`src/rtl/puf_pkg.sv`:
```
// puf_pkg - shared definitions for the PUF challenge sequencer.
//   ST_* / state_t : FSM encodings (IDLE, ARM, FIRE, SAMPLE, HOLD)
//   DEF_LFSR_MASK  : default Galois tap mask for an 8-bit challenge
//   lfsr_next()    : one Galois LFSR step, evaluated on a LFSR_MAX_W-wide
//                    vector; callers zero-extend and truncate to their width.
package puf_pkg;

  localparam logic [2:0] ST_IDLE   = 3'd0;
  localparam logic [2:0] ST_ARM    = 3'd1;
  localparam logic [2:0] ST_FIRE   = 3'd2;
  localparam logic [2:0] ST_SAMPLE = 3'd3;
  localparam logic [2:0] ST_HOLD   = 3'd4;

  typedef enum logic [2:0] {
    IDLE   = ST_IDLE,
    ARM    = ST_ARM,
    FIRE   = ST_FIRE,
    SAMPLE = ST_SAMPLE,
    HOLD   = ST_HOLD
  } state_t;

  localparam logic [7:0] DEF_LFSR_MASK = 8'hB8;

  localparam int unsigned LFSR_MAX_W = 64;

  // Galois step: shift right, fold the mask in when the bit shifted out was 1.
  function automatic logic [LFSR_MAX_W-1:0] lfsr_next(
    input logic [LFSR_MAX_W-1:0] chal,
    input logic [LFSR_MAX_W-1:0] mask
  );
    return (chal >> 1) ^ (chal[0] ? mask : '0);
  endfunction

endpackage

```
`src/rtl/puf_challenge_seq_if.sv`:
```
// puf_challenge_seq_if - response word valid/ready channel.
//   resp_word  : RESP_BITS packed response, bit i = challenge i
//   resp_valid : resp_word is valid, held until accepted
//   resp_ready : consumer accepts on valid & ready
// master modport = sequencer side, slave modport = consumer side.
interface puf_challenge_seq_if #(
  parameter int unsigned RESP_BITS = 8
);

  logic [RESP_BITS-1:0] resp_word;
  logic                 resp_valid;
  logic                 resp_ready;

  modport master (
    output resp_word,
    output resp_valid,
    input  resp_ready
  );

  modport slave (
    input  resp_word,
    input  resp_valid,
    output resp_ready
  );

endinterface

```
`src/rtl/puf_lfsr.sv`:
```
// puf_lfsr - CHAL_W-wide Galois LFSR that generates the PUF challenges.
//   clk, reset : clock, synchronous active-high reset (state -> 0)
//   load       : take seed (a zero seed becomes 1, the all-zero state is stuck)
//   seed       : first challenge
//   step       : advance one Galois step (load has priority)
//   chal       : registered current challenge
module puf_lfsr
  import puf_pkg::*;
#(
  parameter int unsigned       CHAL_W    = 8,
  parameter logic [CHAL_W-1:0] LFSR_MASK = CHAL_W'(DEF_LFSR_MASK)
) (
  input  logic              clk,
  input  logic              reset,
  input  logic              load,
  input  logic [CHAL_W-1:0] seed,
  input  logic              step,
  output logic [CHAL_W-1:0] chal
);

  logic [CHAL_W-1:0] chal_q;
  logic [CHAL_W-1:0] chal_d;

  always_comb begin
    chal_d = chal_q;
    if (load) begin
      chal_d = (seed == '0) ? CHAL_W'(1) : seed;
    end else if (step) begin
      chal_d = CHAL_W'(lfsr_next(LFSR_MAX_W'(chal_q), LFSR_MAX_W'(LFSR_MASK)));
    end
  end

  always_ff @(posedge clk) begin
    if (reset) begin
      chal_q <= '0;
    end else begin
      chal_q <= chal_d;
    end
  end

  assign chal = chal_q;

endmodule

```
`src/rtl/puf_challenge_seq.sv`:
```
// puf_challenge_seq - drives a delay-PUF arbiter chain with RESP_BITS LFSR
// challenges expanded from one seed and packs the sampled results into a
// response word handed out on a valid/ready channel.
//   clk, reset : single clock, synchronous active-high reset
//   start/seed : 1-cycle request, seed sampled with it (0 -> 1); ignored while busy
//   busy       : accepted start .. response handshake
//   puf_chal   : registered challenge, stable while puf_run is high
//   puf_run    : registered run strobe, high SETTLE_CYCLES clocks per evaluation
//   puf_result : synchronised arbiter result, sampled in SAMPLE
//   resp       : puf_challenge_seq_if master (resp_word/resp_valid/resp_ready)
// Each evaluation is ARM (SETTLE_CYCLES) + FIRE (SETTLE_CYCLES) + SAMPLE (1),
// so resp_valid rises RESP_BITS*(2*SETTLE_CYCLES+1) clocks after the start edge.
// Build option PUF_SEQ_VOTE_EN: every challenge is evaluated three times and the
// stored bit is the majority; the LFSR advances only after the third sample.
module puf_challenge_seq
  import puf_pkg::*;
#(
  parameter int unsigned       CHAL_W        = 8,
  parameter int unsigned       RESP_BITS     = 8,
  parameter int unsigned       SETTLE_CYCLES = 8,
  parameter logic [CHAL_W-1:0] LFSR_MASK     = CHAL_W'(DEF_LFSR_MASK)
) (
  input  logic                clk,
  input  logic                reset,
  input  logic                start,
  input  logic [CHAL_W-1:0]   seed,
  output logic                busy,
  output logic [CHAL_W-1:0]   puf_chal,
  output logic                puf_run,
  input  logic                puf_result,
  puf_challenge_seq_if.master resp
);

  localparam int unsigned       CNT_W    = $clog2(SETTLE_CYCLES + 1);
  localparam int unsigned       IDX_W    = (RESP_BITS > 1) ? $clog2(RESP_BITS) : 1;
  localparam logic [CNT_W-1:0]  CNT_LOAD = CNT_W'(SETTLE_CYCLES - 1);
  localparam logic [IDX_W-1:0]  IDX_LAST = IDX_W'(RESP_BITS - 1);

  state_t                state;
  logic [CNT_W-1:0]      settle_cnt;
  logic [IDX_W-1:0]      bit_idx;
  logic [RESP_BITS-1:0]  word_q;
  logic                  valid_q;
  logic                  busy_q;
  logic                  run_q;

  logic                  lfsr_load;
  logic                  lfsr_step;
  logic                  last_eval;   // this SAMPLE completes the current challenge
  logic                  sample_bit;  // value stored into the response word

`ifdef PUF_SEQ_VOTE_EN
  logic [1:0] vote_cnt;
  logic [1:0] ones_cnt;
  logic [1:0] ones_next;

  assign ones_next  = ones_cnt + {1'b0, puf_result};
  assign last_eval  = (vote_cnt == 2'd2);
  // ones_next >= 2 out of 3 samples is the majority
  assign sample_bit = ones_next[1];

  always_ff @(posedge clk) begin
    if (reset) begin
      vote_cnt <= '0;
      ones_cnt <= '0;
    end else if (state == IDLE && start) begin
      vote_cnt <= '0;
      ones_cnt <= '0;
    end else if (state == SAMPLE) begin
      if (last_eval) begin
        vote_cnt <= '0;
        ones_cnt <= '0;
      end else begin
        vote_cnt <= vote_cnt + 2'd1;
        ones_cnt <= ones_next;
      end
    end
  end
`else
  assign last_eval  = 1'b1;
  assign sample_bit = puf_result;
`endif

  assign lfsr_load = (state == IDLE) && start;
  assign lfsr_step = (state == SAMPLE) && last_eval;

  puf_lfsr #(
    .CHAL_W    (CHAL_W),
    .LFSR_MASK (LFSR_MASK)
  ) u_lfsr (
    .clk   (clk),
    .reset (reset),
    .load  (lfsr_load),
    .seed  (seed),
    .step  (lfsr_step),
    .chal  (puf_chal)
  );

  always_ff @(posedge clk) begin
    if (reset) begin
      state      <= IDLE;
      settle_cnt <= '0;
      bit_idx    <= '0;
      word_q     <= '0;
      valid_q    <= 1'b0;
      busy_q     <= 1'b0;
      run_q      <= 1'b0;
    end else begin
      unique case (state)
        IDLE: begin
          if (start) begin
            state      <= ARM;
            settle_cnt <= CNT_LOAD;
            bit_idx    <= '0;
            word_q     <= '0;
            busy_q     <= 1'b1;
          end
        end

        ARM: begin
          if (settle_cnt == '0) begin
            state      <= FIRE;
            settle_cnt <= CNT_LOAD;
            run_q      <= 1'b1;
          end else begin
            settle_cnt <= settle_cnt - CNT_W'(1);
          end
        end

        // run drops on the FIRE exit edge so it is high for exactly SETTLE_CYCLES
        FIRE: begin
          if (settle_cnt == '0) begin
            state      <= SAMPLE;
            settle_cnt <= '0;
            run_q      <= 1'b0;
          end else begin
            settle_cnt <= settle_cnt - CNT_W'(1);
          end
        end

        SAMPLE: begin
          run_q <= 1'b0;
          if (last_eval) begin
            word_q[bit_idx] <= sample_bit;
            if (bit_idx == IDX_LAST) begin
              state   <= HOLD;
              valid_q <= 1'b1;
            end else begin
              bit_idx    <= bit_idx + IDX_W'(1);
              state      <= ARM;
              settle_cnt <= CNT_LOAD;
            end
          end else begin
            state      <= ARM;
            settle_cnt <= CNT_LOAD;
          end
        end

        HOLD: begin
          if (resp.resp_ready) begin
            state   <= IDLE;
            valid_q <= 1'b0;
            busy_q  <= 1'b0;
          end
        end

        default: begin
          state <= IDLE;
        end
      endcase
    end
  end

  assign busy            = busy_q;
  assign puf_run         = run_q;
  assign resp.resp_word  = word_q;
  assign resp.resp_valid = valid_q;

endmodule
```
`src/flat_wrapper.sv`:
```
// flat-port wrapper written by rule: the top's interface ports become plain ports
module puf_challenge_seq_flat import puf_pkg::*;
#(
  parameter int unsigned       CHAL_W        = 8,
  parameter int unsigned       RESP_BITS     = 8,
  parameter int unsigned       SETTLE_CYCLES = 8,
  parameter logic [CHAL_W-1:0] LFSR_MASK     = CHAL_W'(DEF_LFSR_MASK)
)
  (clk, reset, start, seed, busy, puf_chal, puf_run, puf_result, resp_resp_word, resp_resp_valid, resp_resp_ready);
  puf_challenge_seq_if #(.RESP_BITS(RESP_BITS)) resp_i ();
  input  logic clk;
  input  logic reset;
  input  logic start;
  input  logic [CHAL_W-1:0] seed;
  output logic busy;
  output logic [CHAL_W-1:0] puf_chal;
  output logic puf_run;
  input  logic puf_result;
  output wire logic [$bits(resp_i.resp_word)-1:0] resp_resp_word;
  output wire logic [$bits(resp_i.resp_valid)-1:0] resp_resp_valid;
  input wire logic [$bits(resp_i.resp_ready)-1:0] resp_resp_ready;
  assign resp_resp_word = resp_i.resp_word;
  assign resp_resp_valid = resp_i.resp_valid;
  assign resp_i.resp_ready = resp_resp_ready;
  puf_challenge_seq #(.CHAL_W(CHAL_W), .RESP_BITS(RESP_BITS), .SETTLE_CYCLES(SETTLE_CYCLES), .LFSR_MASK(LFSR_MASK)) u_core (.clk(clk), .reset(reset), .start(start), .seed(seed), .busy(busy), .puf_chal(puf_chal), .puf_run(puf_run), .puf_result(puf_result), .resp(resp_i));
endmodule
```
`config.mk`:
```
export PLATFORM = ihp-sg13g2
export DESIGN_NAME = puf_challenge_seq_flat
export DESIGN_NICKNAME = d
export VERILOG_FILES = /design/src/rtl/puf_pkg.sv /design/src/rtl/puf_challenge_seq_if.sv /design/src/rtl/puf_lfsr.sv /design/src/rtl/puf_challenge_seq.sv /design/src/flat_wrapper.sv
export SDC_FILE = /design/constraint.sdc
export NUM_CORES = 1
export LEC_CHECK = 0
export ABC_CLOCK_PERIOD_IN_PS = 2550
export CORE_MARGIN = 20
export CORE_UTILIZATION = 30
export CTS_BUF_LIST = sg13g2_buf_8
export CTS_CLUSTER_DIAMETER = 120
export DETAILED_ROUTE_END_ITERATION = 10
export DONT_BUFFER_PORTS = 1
export GPL_TIMING_DRIVEN = 1
export PLACE_DENSITY = 0.47
export SLEW_MARGIN = 20
export SYNTH_ARGS = -nofsm -noshare
export SYNTH_HDL_FRONTEND = slang
export SYNTH_SLANG_ARGS = --single-unit
```
`constraint.sdc`:
```
create_clock -name clk -period 2.55 [get_ports clk]
set_clock_uncertainty 0.2 [all_clocks]
set_input_delay 0.1275 -clock clk [delete_from_list [all_inputs] [get_ports clk]]
set_output_delay 0.1275 -clock clk [all_outputs]
set_load 0.005 [all_outputs]
```
# Word-level counts from Yosys, hierarchy flattened
# Cells that the tools add are included.
# W data, S select, Z words.
dict set report word_totals {
  elab_cells 73
  ff_bits 29
  inputBits 13
  output_inout_bits 19
}
dict set report classes {
  bitwise 1
  reduce_logical 18
  addsub 2
  n_lt_le_gt_ge 2
  mux 31
  n_eq_ne 11
}
# cell n
set op_table {}
lappend op_table {{$mux W8} 5}
lappend op_table {{$mux W3} 7}
lappend op_table {{$mux W4} 4}
lappend op_table {{$pmux W4 S4} 1}
lappend op_table {{$pmux W8 S2} 1}
lappend op_table {{$pmux W3 S5} 1}
lappend op_table {{$reduce_and A3 Y1} 5}
lappend op_table {{$bwmux W8} 1}
lappend op_table {{$logic_not A8 Y1} 1}
lappend op_table {{$ne A2 B2 Y1 const B} 4}
lappend op_table {{$reduce_bool A2 Y1} 4}
lappend op_table {{$xor A7 B8 Y8} 1}
lappend op_table {{$eq A3 B2 Y1 const B} 2}
lappend op_table {{$eq A3 B3 Y1 const B} 2}
lappend op_table {{$mux W1} 6}
lappend op_table {{$pmux W3 S2} 1}
lappend op_table {{$logic_not A4 Y1} 1}
lappend op_table {{$lt A3 B4 Y1 const B} 1}
lappend op_table {{$ne A2 B1 Y1 const B} 2}
lappend op_table {{$pmux W1 S2} 2}
lappend op_table {{$reduce_and A4 Y1} 1}
lappend op_table {{$reduce_bool A4 Y1} 1}
lappend op_table {{$sub A4 B1 Y4 const B} 1}
lappend op_table {{$add A3 B1 Y3 const B} 1}
lappend op_table {{other kinds (8)} 9}

# Longest topological paths before layout
# Gate-level depths: netlist of the first run.
dict set report depth {
  depth_word 6
  depth_mapped 6
  mapped_depth_nobuf 4
}

# Cells and area by module
# A second synthesis of the first run with hierarchy kept.
dict set report hier_totals {
  cells_unflattened 187
  hier_area_um2 3017.3
}
# mod n_inst area_each_um2 cells_per_inst seq_area_each_um2
set modules_own_cells {}
lappend modules_own_cells {puf_challenge_seq 1 2151.8 137 1028.8}
lappend modules_own_cells {puf_lfsr 1 865.5 50 391.9}

# Least setup slack after synthesis of the first run
# No wires, ideal clock.
dict set report synth_timing {
  path_type {reg-to-reg}
  start {reg u_core.state[1]}
  end {reg u_core.settle_cnt[1]}
  path_buffers 1
  slack_ns 1.422
  synth_period_minus_slack_ns 1.128
  path_stages_with_launch 6
  t_arrival_ns 0.790
  setup_ns 0.138
  required_time_ns 2.212
  path_cell_list {dfrbpq_1 > buf_16 > and2_1 > a221oi_1 > o21ai_1 > a221oi_1}
}
dict set report synth_between {
  elab_chain_cells 3
  word_cells_on_any_way 9
  classes_between {eq/ne: 5; mux: 1; reduce/logical: 3}
}
# element line
set synth_lines {}
lappend synth_lines {{from (decl)} puf_challenge_seq.sv:39} ;# state_t state;
lappend synth_lines {{from (signal assigned)} puf_challenge_seq.sv:101} ;# state <= IDLE;
lappend synth_lines {{from (signal assigned)} puf_challenge_seq.sv:112} ;# state <= ARM;
lappend synth_lines {{from (signal assigned)} puf_challenge_seq.sv:122} ;# state <= FIRE;
lappend synth_lines {{$eq A3 B2 Y1 (tied with other cells)} puf_challenge_seq.sv:109} ;# unique case (state)
lappend synth_lines {{$ne A2 B2 Y1 (no line) or $reduce_bool A4 Y1 (tied branches)} -}
lappend synth_lines {{$reduce_and A3 Y1 (no line)} -}
lappend synth_lines {{to (signal assigned)} puf_challenge_seq.sv:126} ;# settle_cnt <= settle_cnt - CNT_W'(1);
lappend synth_lines {{to (signal assigned)} puf_challenge_seq.sv:137} ;# settle_cnt <= settle_cnt - CNT_W'(1);
lappend synth_lines {{to (decl)} puf_challenge_seq.sv:40} ;# logic [CNT_W-1:0] settle_cnt;
# Several ways; a longest one is shown, not always the timed one.
# A chain may end at the register's enable or synchronous reset.

# Worst setup path in the final report of the first run
dict set report layout_timing {
  start {reg u_core.state[0]}
  end {reg u_core.u_lfsr.chal_q[7], in the netlist u_core.u_lfsr.chal[7]}
}
dict set report layout_between {
  elab_chain_cells 3
  word_cells_on_any_way 5
  classes_between {eq/ne: 1; mux: 1; reduce/logical: 3}
}
# element line
set layout_lines {}
lappend layout_lines {{$logic_not A3 Y1} puf_challenge_seq.sv:84} ;# assign lfsr_load = (state == IDLE) && start;
lappend layout_lines {{$logic_and A1 B1 Y1} puf_challenge_seq.sv:84}
lappend layout_lines {{$mux W8 or $reduce_bool A2 Y1 (tied branches)} -}
lappend layout_lines {{to (signal assigned)} puf_lfsr.sv:37} ;# chal_q <= chal_d;
lappend layout_lines {{to (decl)} puf_lfsr.sv:21} ;# logic [CHAL_W-1:0] chal_q;
# Several ways; a longest one is shown, not always the timed one.

==> results of run 1 <==
[final cells by class]
cell class / count / area [sq um]
timing repair buffer: 24 / 283.0
multi-input combinational: 127 / 1281
sequential: 29 / 1421
inverter: 8 / 43.55
clock buffer: 9 / 212.3
tie: 29 / 210.5
fill: 610 / 5831
clock inverter: 3 / 16.33
[state kept, by name, summed over array words and instances (netlist names)]
signal and count:
u_core.bit_idx 3, u_core.busy 1, u_core.puf_run 1, u_core.resp.resp_valid 1, u_core.resp.resp_word 8, u_core.settle_cnt 4
u_core.state 3, u_core.u_lfsr.chal 8
[cells in the final DEF, fill, tap and decap left out]
cell           count
mux2_1             4
buf_8              9
or2_1              2
xor2_1             3
nor3_2             1
and2_1             4
nand3b_1           3
nor2b_1            3
dlygate4sd3_1     12
nand4_1            9
nor2_1             9
or2_2              2
or4_1              1
nor3_1             4
nor2b_2            1
nor4_1             2
a21o_1             2
and3_1             2
a21oi_1           26
a22oi_1            5
nand2b_1           4
nor4_2             1
tiehi             29
o21ai_1           11
dfrbpq_1          29
a221oi_1           4
nand2_1            9
inv_1             11
buf_1             12
nand3_1           15
[worst min-delay path: stages]
cell	delay (ns)
inv_1	0.05
nor3_2	0.06
nor2_1	0.08
nor3_1	0.04
[per-stage QoR]
| stage | std cells | hold WS, ns |
|---|---|---|
| 3_3_place_gp | 201 | -0.003521 |
| 2_1_floorplan | 204 | 0.01404 |
| 6_report | 229 | 0.02598 |
| 4_1_cts | 225 | 0.02548 |
| 5_1_grt | 229 | 0.05525 |
| 3_5_place_dp | 201 | -0.004210 |
[worst max-delay path by stage]
stage,start,to,slack (ns),depth (start not counted)
finish,u_core.state[0],u_core.u_lfsr.chal[7],0.77,6
global route,u_core.state[0],u_core.u_lfsr.chal[7],0.66,6
CTS,u_core.state[0],u_core.u_lfsr.chal[7],0.76,6
detailed placement,u_core.state[0],u_core.resp.resp_word[3],1.06,5
global placement,u_core.state[0],u_core.resp.resp_word[2],1.15,5
floorplan,u_core.state[1],u_core.settle_cnt[1],1.42,5
[report_power, final]
group	internal, mW	switching, mW	total, mW
clock network	0.261	0.133	0.395
registers	0.658	0.0243	0.682
logic	0.0604	0.0777	0.138
[logic make-up after synthesis]
logic type	count (synthesis)
compound gates	48
xor+xnor	3
buf+inv	19
flops	29
mux	4
other cells	1
simple gates	72
[routing by layer]
| layer | wire (um) | track usage [%] | share of wire, % | up-vias |
|---|---|---|---|---|
| Metal1 | - | - | - | 734 |
| Metal2 | 3148 | 9.589 | 54 | 625 |
| Metal3 | 2634 | 6.961 | 45 | 10 |
| Metal4 | 42 | 0 | 0.72 | 0 |
| Metal5 | 0 | 0 | 0 | - |
[what timing repair did]
item	CTS	global route
hold buffers	12	0
endpoints found under the hold margin	29	0
resized for setup	0	0
==> out/metrics.cfg, run 1 <==
[critical_path]
cp_num_buf_inv = 2
cp.required_ns = 2.40
critPathSlowestCell = dlygate4sd3_1
cp_top_family = buffers and inverters
crit_path_max_fanout = 8
slowest_delay_ns = 0.38
r2r_cells = 6
r2r_setup_slack_ns = 0.77
cp-start-kind = register
path_cells = nor2b_2, and2_1, buf_1, a22oi_1, a21oi_1, dlygate4sd3_1
arrival_ns = 1.62
crit_path_end_kind = register
r2r_start = u_core.state[0]
critical_path_class = register to register
timing.rr.end = u_core.u_lfsr.chal[7]

[logic_synthesis]
synthSimpleGateAreaFrac_pct = 23.65
yosysUniqueCellTypes = 32
synth_flop_cell = dfrbpq_1
synth_compound_area_share_pct = 16.20
netlist_instances = 176
syn_area_per_cell_sq_um = 16.61
synth-seq-cells = 29
yosysMostFrequentCell = dfrbpq_1
yosysTopAreaCellShare_pct = 48.61
ys_warn_count = 1
synth_area_leaders = dfrbpq_1 (49%), a21oi_1 (8.1%), nand3_1 (4.7%)
yosys.area.top_type = dfrbpq_1
synth_comb_area_leader = simple AND/OR/NAND/NOR gates
synth-xor-area-share_pct = 1.490
synth_seq_area_share_pct = 48.61
synth_area_sq_um = 2923
synthMuxAreaShare_pct = 2.483
ys_top_cells_by_count = dfrbpq_1 (29), a21oi_1 (26), nand3_1 (15)

[clocking]
htree_levels = 3
cts_root_buffer = buf_8
clk_pin_slew_ns = 0.02
cts_sinks = 29
numCtsBuffers = 9
post-cts-setup-buffers = 0
insertion_delay_ns = 0.17
cts.path.max_buffers = 2
cts_tree = built

[finish]
nets = 241
design_area_sq_um = 3467
drive_gt1_share_pct = 6.114
syn2layout_area_growth_pct = 18.62
post-route-util_pct = 37.29
diodes = 0

[sta]
fin_ws_ns = 0.7745
maxSlewHeadroom_pct = 86.16
slew_viol_final = 0
rsz0062_at_grt = no
max_freq_mhz = 563.2
setup_viol = 0
tns_ns = 0
drv_fanout = 0
hold_violations = 0
fin_crit_sh_pct = 69.63
finalCriticalPeriod_ns = 1.775
worstMarginPinSlew_ns = 0.3470

[global_routing]
grt_max_degree = 26
antenna_found_initial = 0
globalRouteTotalUtil_pct = 4.062
grt_pass1_vias = 1439
gr-total-overflow = 0
grt_pass1_wl_um = 8596

[worst_hold_path]
hold_start = start
holdPathEnd = u_core.u_lfsr.chal[0]
hold_class = input pin to register
hold_depth = 4

[place]
placed_area_sq_um = 3014
place_ws_ns = 1.064
dpl.hpwl_um = 4145
gp_congestion = 0.5188
numPortBuffers = 0

[die]
rows = 25
n_tap_cell = 0
fp.dieW_um = 138.7
die_area_sq_um = 19240
core-area_sq_um = 9299
start_util_pct = 31.43
pin_count = 32
die_h_um = 138.7

[routing]
vias = 1369
drt-initial-drc-count = 56
wl_um = 5825
wl_per_cell_um = 25.44
viasPerCell = 5.978
dr.pass1.iters = 4
drc = 0
ant_nets = 0

[pwr]
p_per_area_nw_per_um2 = 350.5
ir_drop_uv = 3176
p_leak_nw = 376.6
power_mw = 1.215

[job]
max_cap_viol_count = 0

[status]
outcome = completed

No activity file was read; power rests on OpenSTA's default activity.
==> inputs of run 2 (changes only) <==
- ABC_CLOCK_PERIOD_IN_PS: 2550 -> 1860
- clock period: 2.55 -> 1.86 ns (I/O delays scaled with it)
==> out/metrics.cfg, run 2 (synthesis gave the netlist of run 1 again) <==
[status]
outcome = completed

[critical_path]
crit_path_end_kind = register
arrival_ns = 1.54  ; -0.08 ns
r2r_setup_slack_ns = 0.17  ; -0.60 ns
timing.rr.end = u_core.u_lfsr.chal[3]
r2r_cells = 6  ; unchanged
crit_path_max_fanout = 8  ; unchanged
r2r_start = u_core.state[0]
critical_path_class = register to register
cp-start-kind = register
cp.required_ns = 1.71  ; -0.69 ns

[routing]
drt-initial-drc-count = 72  ; +29%
wl_per_cell_um = 25.83  ; +1.5%
vias = 1401  ; +2.3%
dr.pass1.iters = 4  ; unchanged
drc = 0  ; unchanged
wl_um = 5966  ; +2.4%
viasPerCell = 6.065  ; +1.5%
ant_nets = 0  ; unchanged

[clocking]
cts_root_buffer = buf_8
cts.path.max_buffers = 2  ; unchanged
cts_tree = built
post-cts-setup-buffers = 0  ; unchanged
clk_pin_slew_ns = 0.02  ; about the same
numCtsBuffers = 9  ; unchanged
insertion_delay_ns = 0.17  ; about the same
cts_sinks = 29  ; unchanged
htree_levels = 3  ; unchanged

[die]
fp.dieW_um = 138.7  ; unchanged
n_tap_cell = 0  ; unchanged
core-area_sq_um = 9299  ; unchanged
die_area_sq_um = 19240  ; unchanged
rows = 25  ; unchanged
start_util_pct = 31.43  ; unchanged
die_h_um = 138.7  ; unchanged
pin_count = 32  ; unchanged

[finish]
fill_cells = 629  ; +3.1%
nets = 243  ; +0.83%
drive_gt1_share_pct = 6.494  ; +0.38 points
syn2layout_area_growth_pct = 19.18
design_area_sq_um = 3484  ; +0.47%
diodes = 0  ; unchanged
layout_common_cells = dfrbpq_1 (29), tiehi (29), a21oi_1 (26)

[pwr]
ir_drop_uv = 2742  ; -14%
p_per_area_nw_per_um2 = 479.6  ; +37%
p_leak_nw = 371.3  ; -1.4%

[global_routing]
grt_util_metal2_pct = 11.30  ; +1.7 points
globalRouteTotalUtil_pct = 4.421  ; +0.36 points
grt_max_degree = 26  ; unchanged
busiest_layer = Metal2
grt_use_metal3_pct = 6.925  ; -0.036 points
antenna_found_initial = 0  ; unchanged
gr-total-overflow = 0  ; unchanged
grt_pass1_vias = 1455  ; +1.1%
metal4_usage_pct = 0  ; unchanged
grt_pass1_wl_um = 9324  ; +8.5%

[sta]
finalCriticalPeriod_ns = 1.686  ; -0.08941 ns
maxSlewHeadroom_pct = 88.18  ; +2.0 points
max_freq_mhz = 593.1  ; +5.3%
fin_crit_sh_pct = 90.65  ; +21 points
drv_fanout = 0  ; unchanged
hold_violations = 0  ; unchanged
slew_viol_final = 0  ; unchanged
worstMarginPinSlew_ns = 0.2964  ; -0.05070 ns
setup_viol = 0  ; unchanged
rsz0062_at_grt = no
tns_ns = 0  ; unchanged

[place]
gp_congestion = 0.5177  ; -0.21%
placed_area_sq_um = 3021  ; +0.24%
numPortBuffers = 0  ; unchanged
dpl.hpwl_um = 4373  ; +5.5%

[worst_hold_path]
hold_start = start
holdPathEnd = u_core.state[0]
hold_class = input pin to register
hold_depth = 4  ; unchanged

[job]
max_cap_viol_count = 0  ; unchanged

-- run 2: cell count changes in the layout (fill, tap and decap cells not counted), sizes merged --
cell and change:
buf +2
-- run 2: area by class of cell --
type / instances / area, sq um / area share (%)
Clock inverter: 3 / 16.33 / 0.4687
Timing Repair Buffer: 26 / 299.4 / 8.594
Tie cell: 29 / 210.5 / 6.042
Clock buffer: 9 / 212.3 / 6.094
Inverter: 8 / 43.55 / 1.250
Multi-Input combinational cell: 127 / 1281 / 36.77
Sequential cell: 29 / 1421 / 40.78
-- run 2: layer usage --
metal / up-vias / part of all wire, % / routed length [um]
Metal5: - / 0 / 0
Metal4: 0 / 0.99 / 59
Metal3: 14 / 43 / 2553
Metal2: 648 / 56 / 3353
Metal1: 739 / - / -
-- run 2: timing repair --
| item | in CTS | in global routing |
|---|---|---|
| setup endpoints to repair | 0 | 1 |
| endpoints found under the hold margin | 29 | 0 |
| hold buffers | 12 | 0 |
| resized for setup | 0 | 1 |
-- run 2: worst max-delay path, cell delays in order (launching register included) --
cell	delay, ns
dfrbpq_1	0.22
nor2_1	0.17
nand3b_1	0.25
buf_1	0.19
nand3_1	0.08
a21oi_1	0.07
dlygate4sd3_1	0.39
-- run 2: worst max-delay path by stage --
stage / from / endpoint
global placement: u_core.state[0] / u_core.bit_idx[1]
floorplan: u_core.state[1] / u_core.settle_cnt[1]
CTS: u_core.state[0] / u_core.u_lfsr.chal[3]
global route: u_core.state[1] / u_core.u_lfsr.chal[3]
detailed placement: u_core.state[0] / u_core.bit_idx[1]
finish: u_core.state[0] / u_core.u_lfsr.chal[3]
-- run 2: through the flow --
step | std cells | utilization [%] | setup WS (ns) | power, mW | hold slack [ns]
floorplan | 204 | - | 0.7322 | 1.078 | -0.02046
global placement | 202 | 32.49 | 0.4741 | 1.099 | -0.03816
detailed placement | 202 | 32.49 | 0.4712 | 1.104 | -0.03667
CTS | 226 | 37.05 | 0.1142 | 1.686 | 0.007498
global route | 231 | 37.46 | 0.06790 | 1.737 | 0.03095
finish | 231 | 37.46 | 0.1740 | 1.671 | 0.006344
-- run 2: power by group --
| group | switching (mW) | internal [mW] |
|---|---|---|
| Sequential | 0.0340 | 0.902 |
| Combinational | 0.105 | 0.0834 |
| Clock | 0.188 | 0.359 |
==> inputs of run 3 (changes only) <==
- CELL_PAD_IN_SITES_DETAIL_PLACEMENT: default -> 1
- CELL_PAD_IN_SITES_GLOBAL_PLACEMENT: default -> 1
- CORE_ASPECT_RATIO: default -> 0.9
- PLACE_DENSITY: 0.47 -> 0.56
==> out/metrics.cfg, run 3 (synthesis gave the netlist of run 1 again) <==
[status]
outcome = completed

[global_routing]
antenna_found_initial = 0  ; unchanged
grt_pass1_vias = 1510  ; +3.8%
globalRouteTotalUtil_pct = 4.509  ; +0.088 points
grt_pass1_wl_um = 9612  ; +3.1%
grt_max_degree = 26  ; unchanged
gr-total-overflow = 0  ; unchanged

[pwr]
ir_drop_uv = 6744  ; +150%
p_per_area_nw_per_um2 = 476.8  ; -0.60%
power_mw = 1.673  ; +0.13%
p_leak_nw = 362.9  ; -2.3%

[die]
die_h_um = 133.6  ; -3.7%
n_tap_cell = 0  ; unchanged
die_area_sq_um = 19250  ; about the same
rows = 24  ; -4.0%
pin_count = 32  ; unchanged
fp.dieW_um = 144.0  ; +3.8%
start_util_pct = 31.08  ; -0.36 points
core-area_sq_um = 9406  ; +1.2%

[critical_path]
r2r_setup_slack_ns = 0.16  ; about the same
cp.required_ns = 1.71  ; about the same
cp-start-kind = register
crit_end = u_core.u_lfsr.chal[0]
timing.rr.end = u_core.u_lfsr.chal[0]
critical_path_class = register to register
crit_path_max_fanout = 8  ; unchanged
r2r_start = u_core.state[0]
startpoint = u_core.state[0]
r2r_cells = 6  ; unchanged
arrival_ns = 1.54  ; about the same
crit_path_end_kind = register

[finish]
diodes = 0  ; unchanged
drive_gt1_share_pct = 6.466  ; -0.028 points
finalNonFillerCells = 232  ; +0.43%
layout_common_cells = dfrbpq_1 (29), tiehi (29), a21oi_1 (26)
nets = 244  ; +0.41%
syn2layout_area_growth_pct = 20.05

[place]
numPortBuffers = 0  ; unchanged
gp_congestion = 0.4945  ; -4.5%
dpl.cell_count = 202  ; unchanged
dpl.hpwl_um = 4575  ; +4.6%
place_ws_ns = 0.4865  ; +0.01531 ns

[routing]
wl_metal4_um = 25  ; -58%
viasPerCell = 6.026  ; -0.64%
drt-initial-drc-count = 91  ; +26%
wl_metal2_um = 3378  ; +0.75%
wl_metal3_um = 2776  ; +8.7%
wl_per_cell_um = 26.64  ; +3.1%
drc = 0  ; unchanged
dr.pass1.iters = 4  ; unchanged
vias = 1398  ; -0.21%
ant_nets = 0  ; unchanged
wl_um = 6180  ; +3.6%

[sta]
tns_ns = 0  ; unchanged
whs_ns = 0.01082  ; +0.004475 ns
rsz0062_at_grt = no
slew_viol_final = 0  ; unchanged
maxSlewHeadroom_pct = 87.25  ; -0.93 points
worstMarginPinSlew_ns = 0.3198  ; +0.02344 ns
drv_fanout = 0  ; unchanged
setup_viol = 0  ; unchanged
max_freq_mhz = 589.2  ; -0.66%
hold_violations = 0  ; unchanged
fin_crit_sh_pct = 91.25  ; +0.60 points
finalCriticalPeriod_ns = 1.697  ; +0.01114 ns
fin_ws_ns = 0.1628  ; -0.01114 ns

[clocking]
post-cts-setup-buffers = 0  ; unchanged
clk_pin_slew_ns = 0.03  ; about the same
cts_sinks = 29  ; unchanged
cts-resized-gates = 0  ; unchanged
cts_tree = built
cts.path.max_buffers = 2  ; unchanged
htree_levels = 3  ; unchanged
insertion_delay_ns = 0.17  ; about the same
numCtsBuffers = 9  ; unchanged
cts_root_buffer = buf_8

[job]
max_cap_viol_count = 0  ; unchanged

[worst_hold_path]
hold_class = input pin to register

[run 3: cell types whose count changed in the layout (fill, tap and decap cells not counted), sizes merged]
cell,delta
buf,-1
dlygate4sd3,+2
[run 3: through the flow]
step           util [%]  area (sq um)
2_1_floorplan         -          3126
3_3_place_gp      32.14          3023
3_5_place_dp      32.14          3023
4_1_cts           37.00          3480
5_1_grt           37.31          3509
6_report          37.31          3509
[run 3: area by class of cell]
cell class / count / area [sq um]
clock buffers: 9 / 212.3
tie cells: 29 / 210.5
flip-flops and latches: 29 / 1421
clock inverters: 3 / 16.33
multi-input cells: 127 / 1281
repair buffers: 27 / 324.8
fillers: 675 / 5897
inverters: 8 / 43.55
[run 3: critical path, cell delays in order, from the launching register on]
cell and delay (ns):
dfrbpq_1 0.22, nor2_1 0.18, nand3b_1 0.26, buf_1 0.18, nor3_1 0.11, dlygate4sd3_1 0.39, nor3_1 0.04
[run 3: repair_timing]
action | CTS | global route
hold buffers | 14 | 0
endpoints found under the hold margin | 29 | 0
endpoints found under the setup margin | 0 | 0
[run 3: per-layer routing]
metal,track usage (%),up-vias,share of wire (%)
Metal1,-,741,-
Metal2,11.28,649,55
Metal3,7.302,8,45
Metal4,0,0,0.40
Metal5,0,-,0
[run 3: worst min path at each step]
stage                              to  slack (ns)            start  cells past startpoint
2_1_floorplan  u_core.resp.resp_valid       -0.02  resp_resp_ready                      1
3_3_place_gp          u_core.state[2]       -0.04            reset                      1
3_5_place_dp          u_core.state[2]       -0.04            reset                      1
4_1_cts                   u_core.busy       0.002  resp_resp_ready                      4
5_1_grt             u_core.bit_idx[2]        0.03            start                      2
6_report                  u_core.busy        0.01  resp_resp_ready                      4
[run 3: power breakdown]
part | internal (mW) | switching (mW)
logic | 0.0848 | 0.106
clock network | 0.359 | 0.189
registers | 0.901 | 0.0326
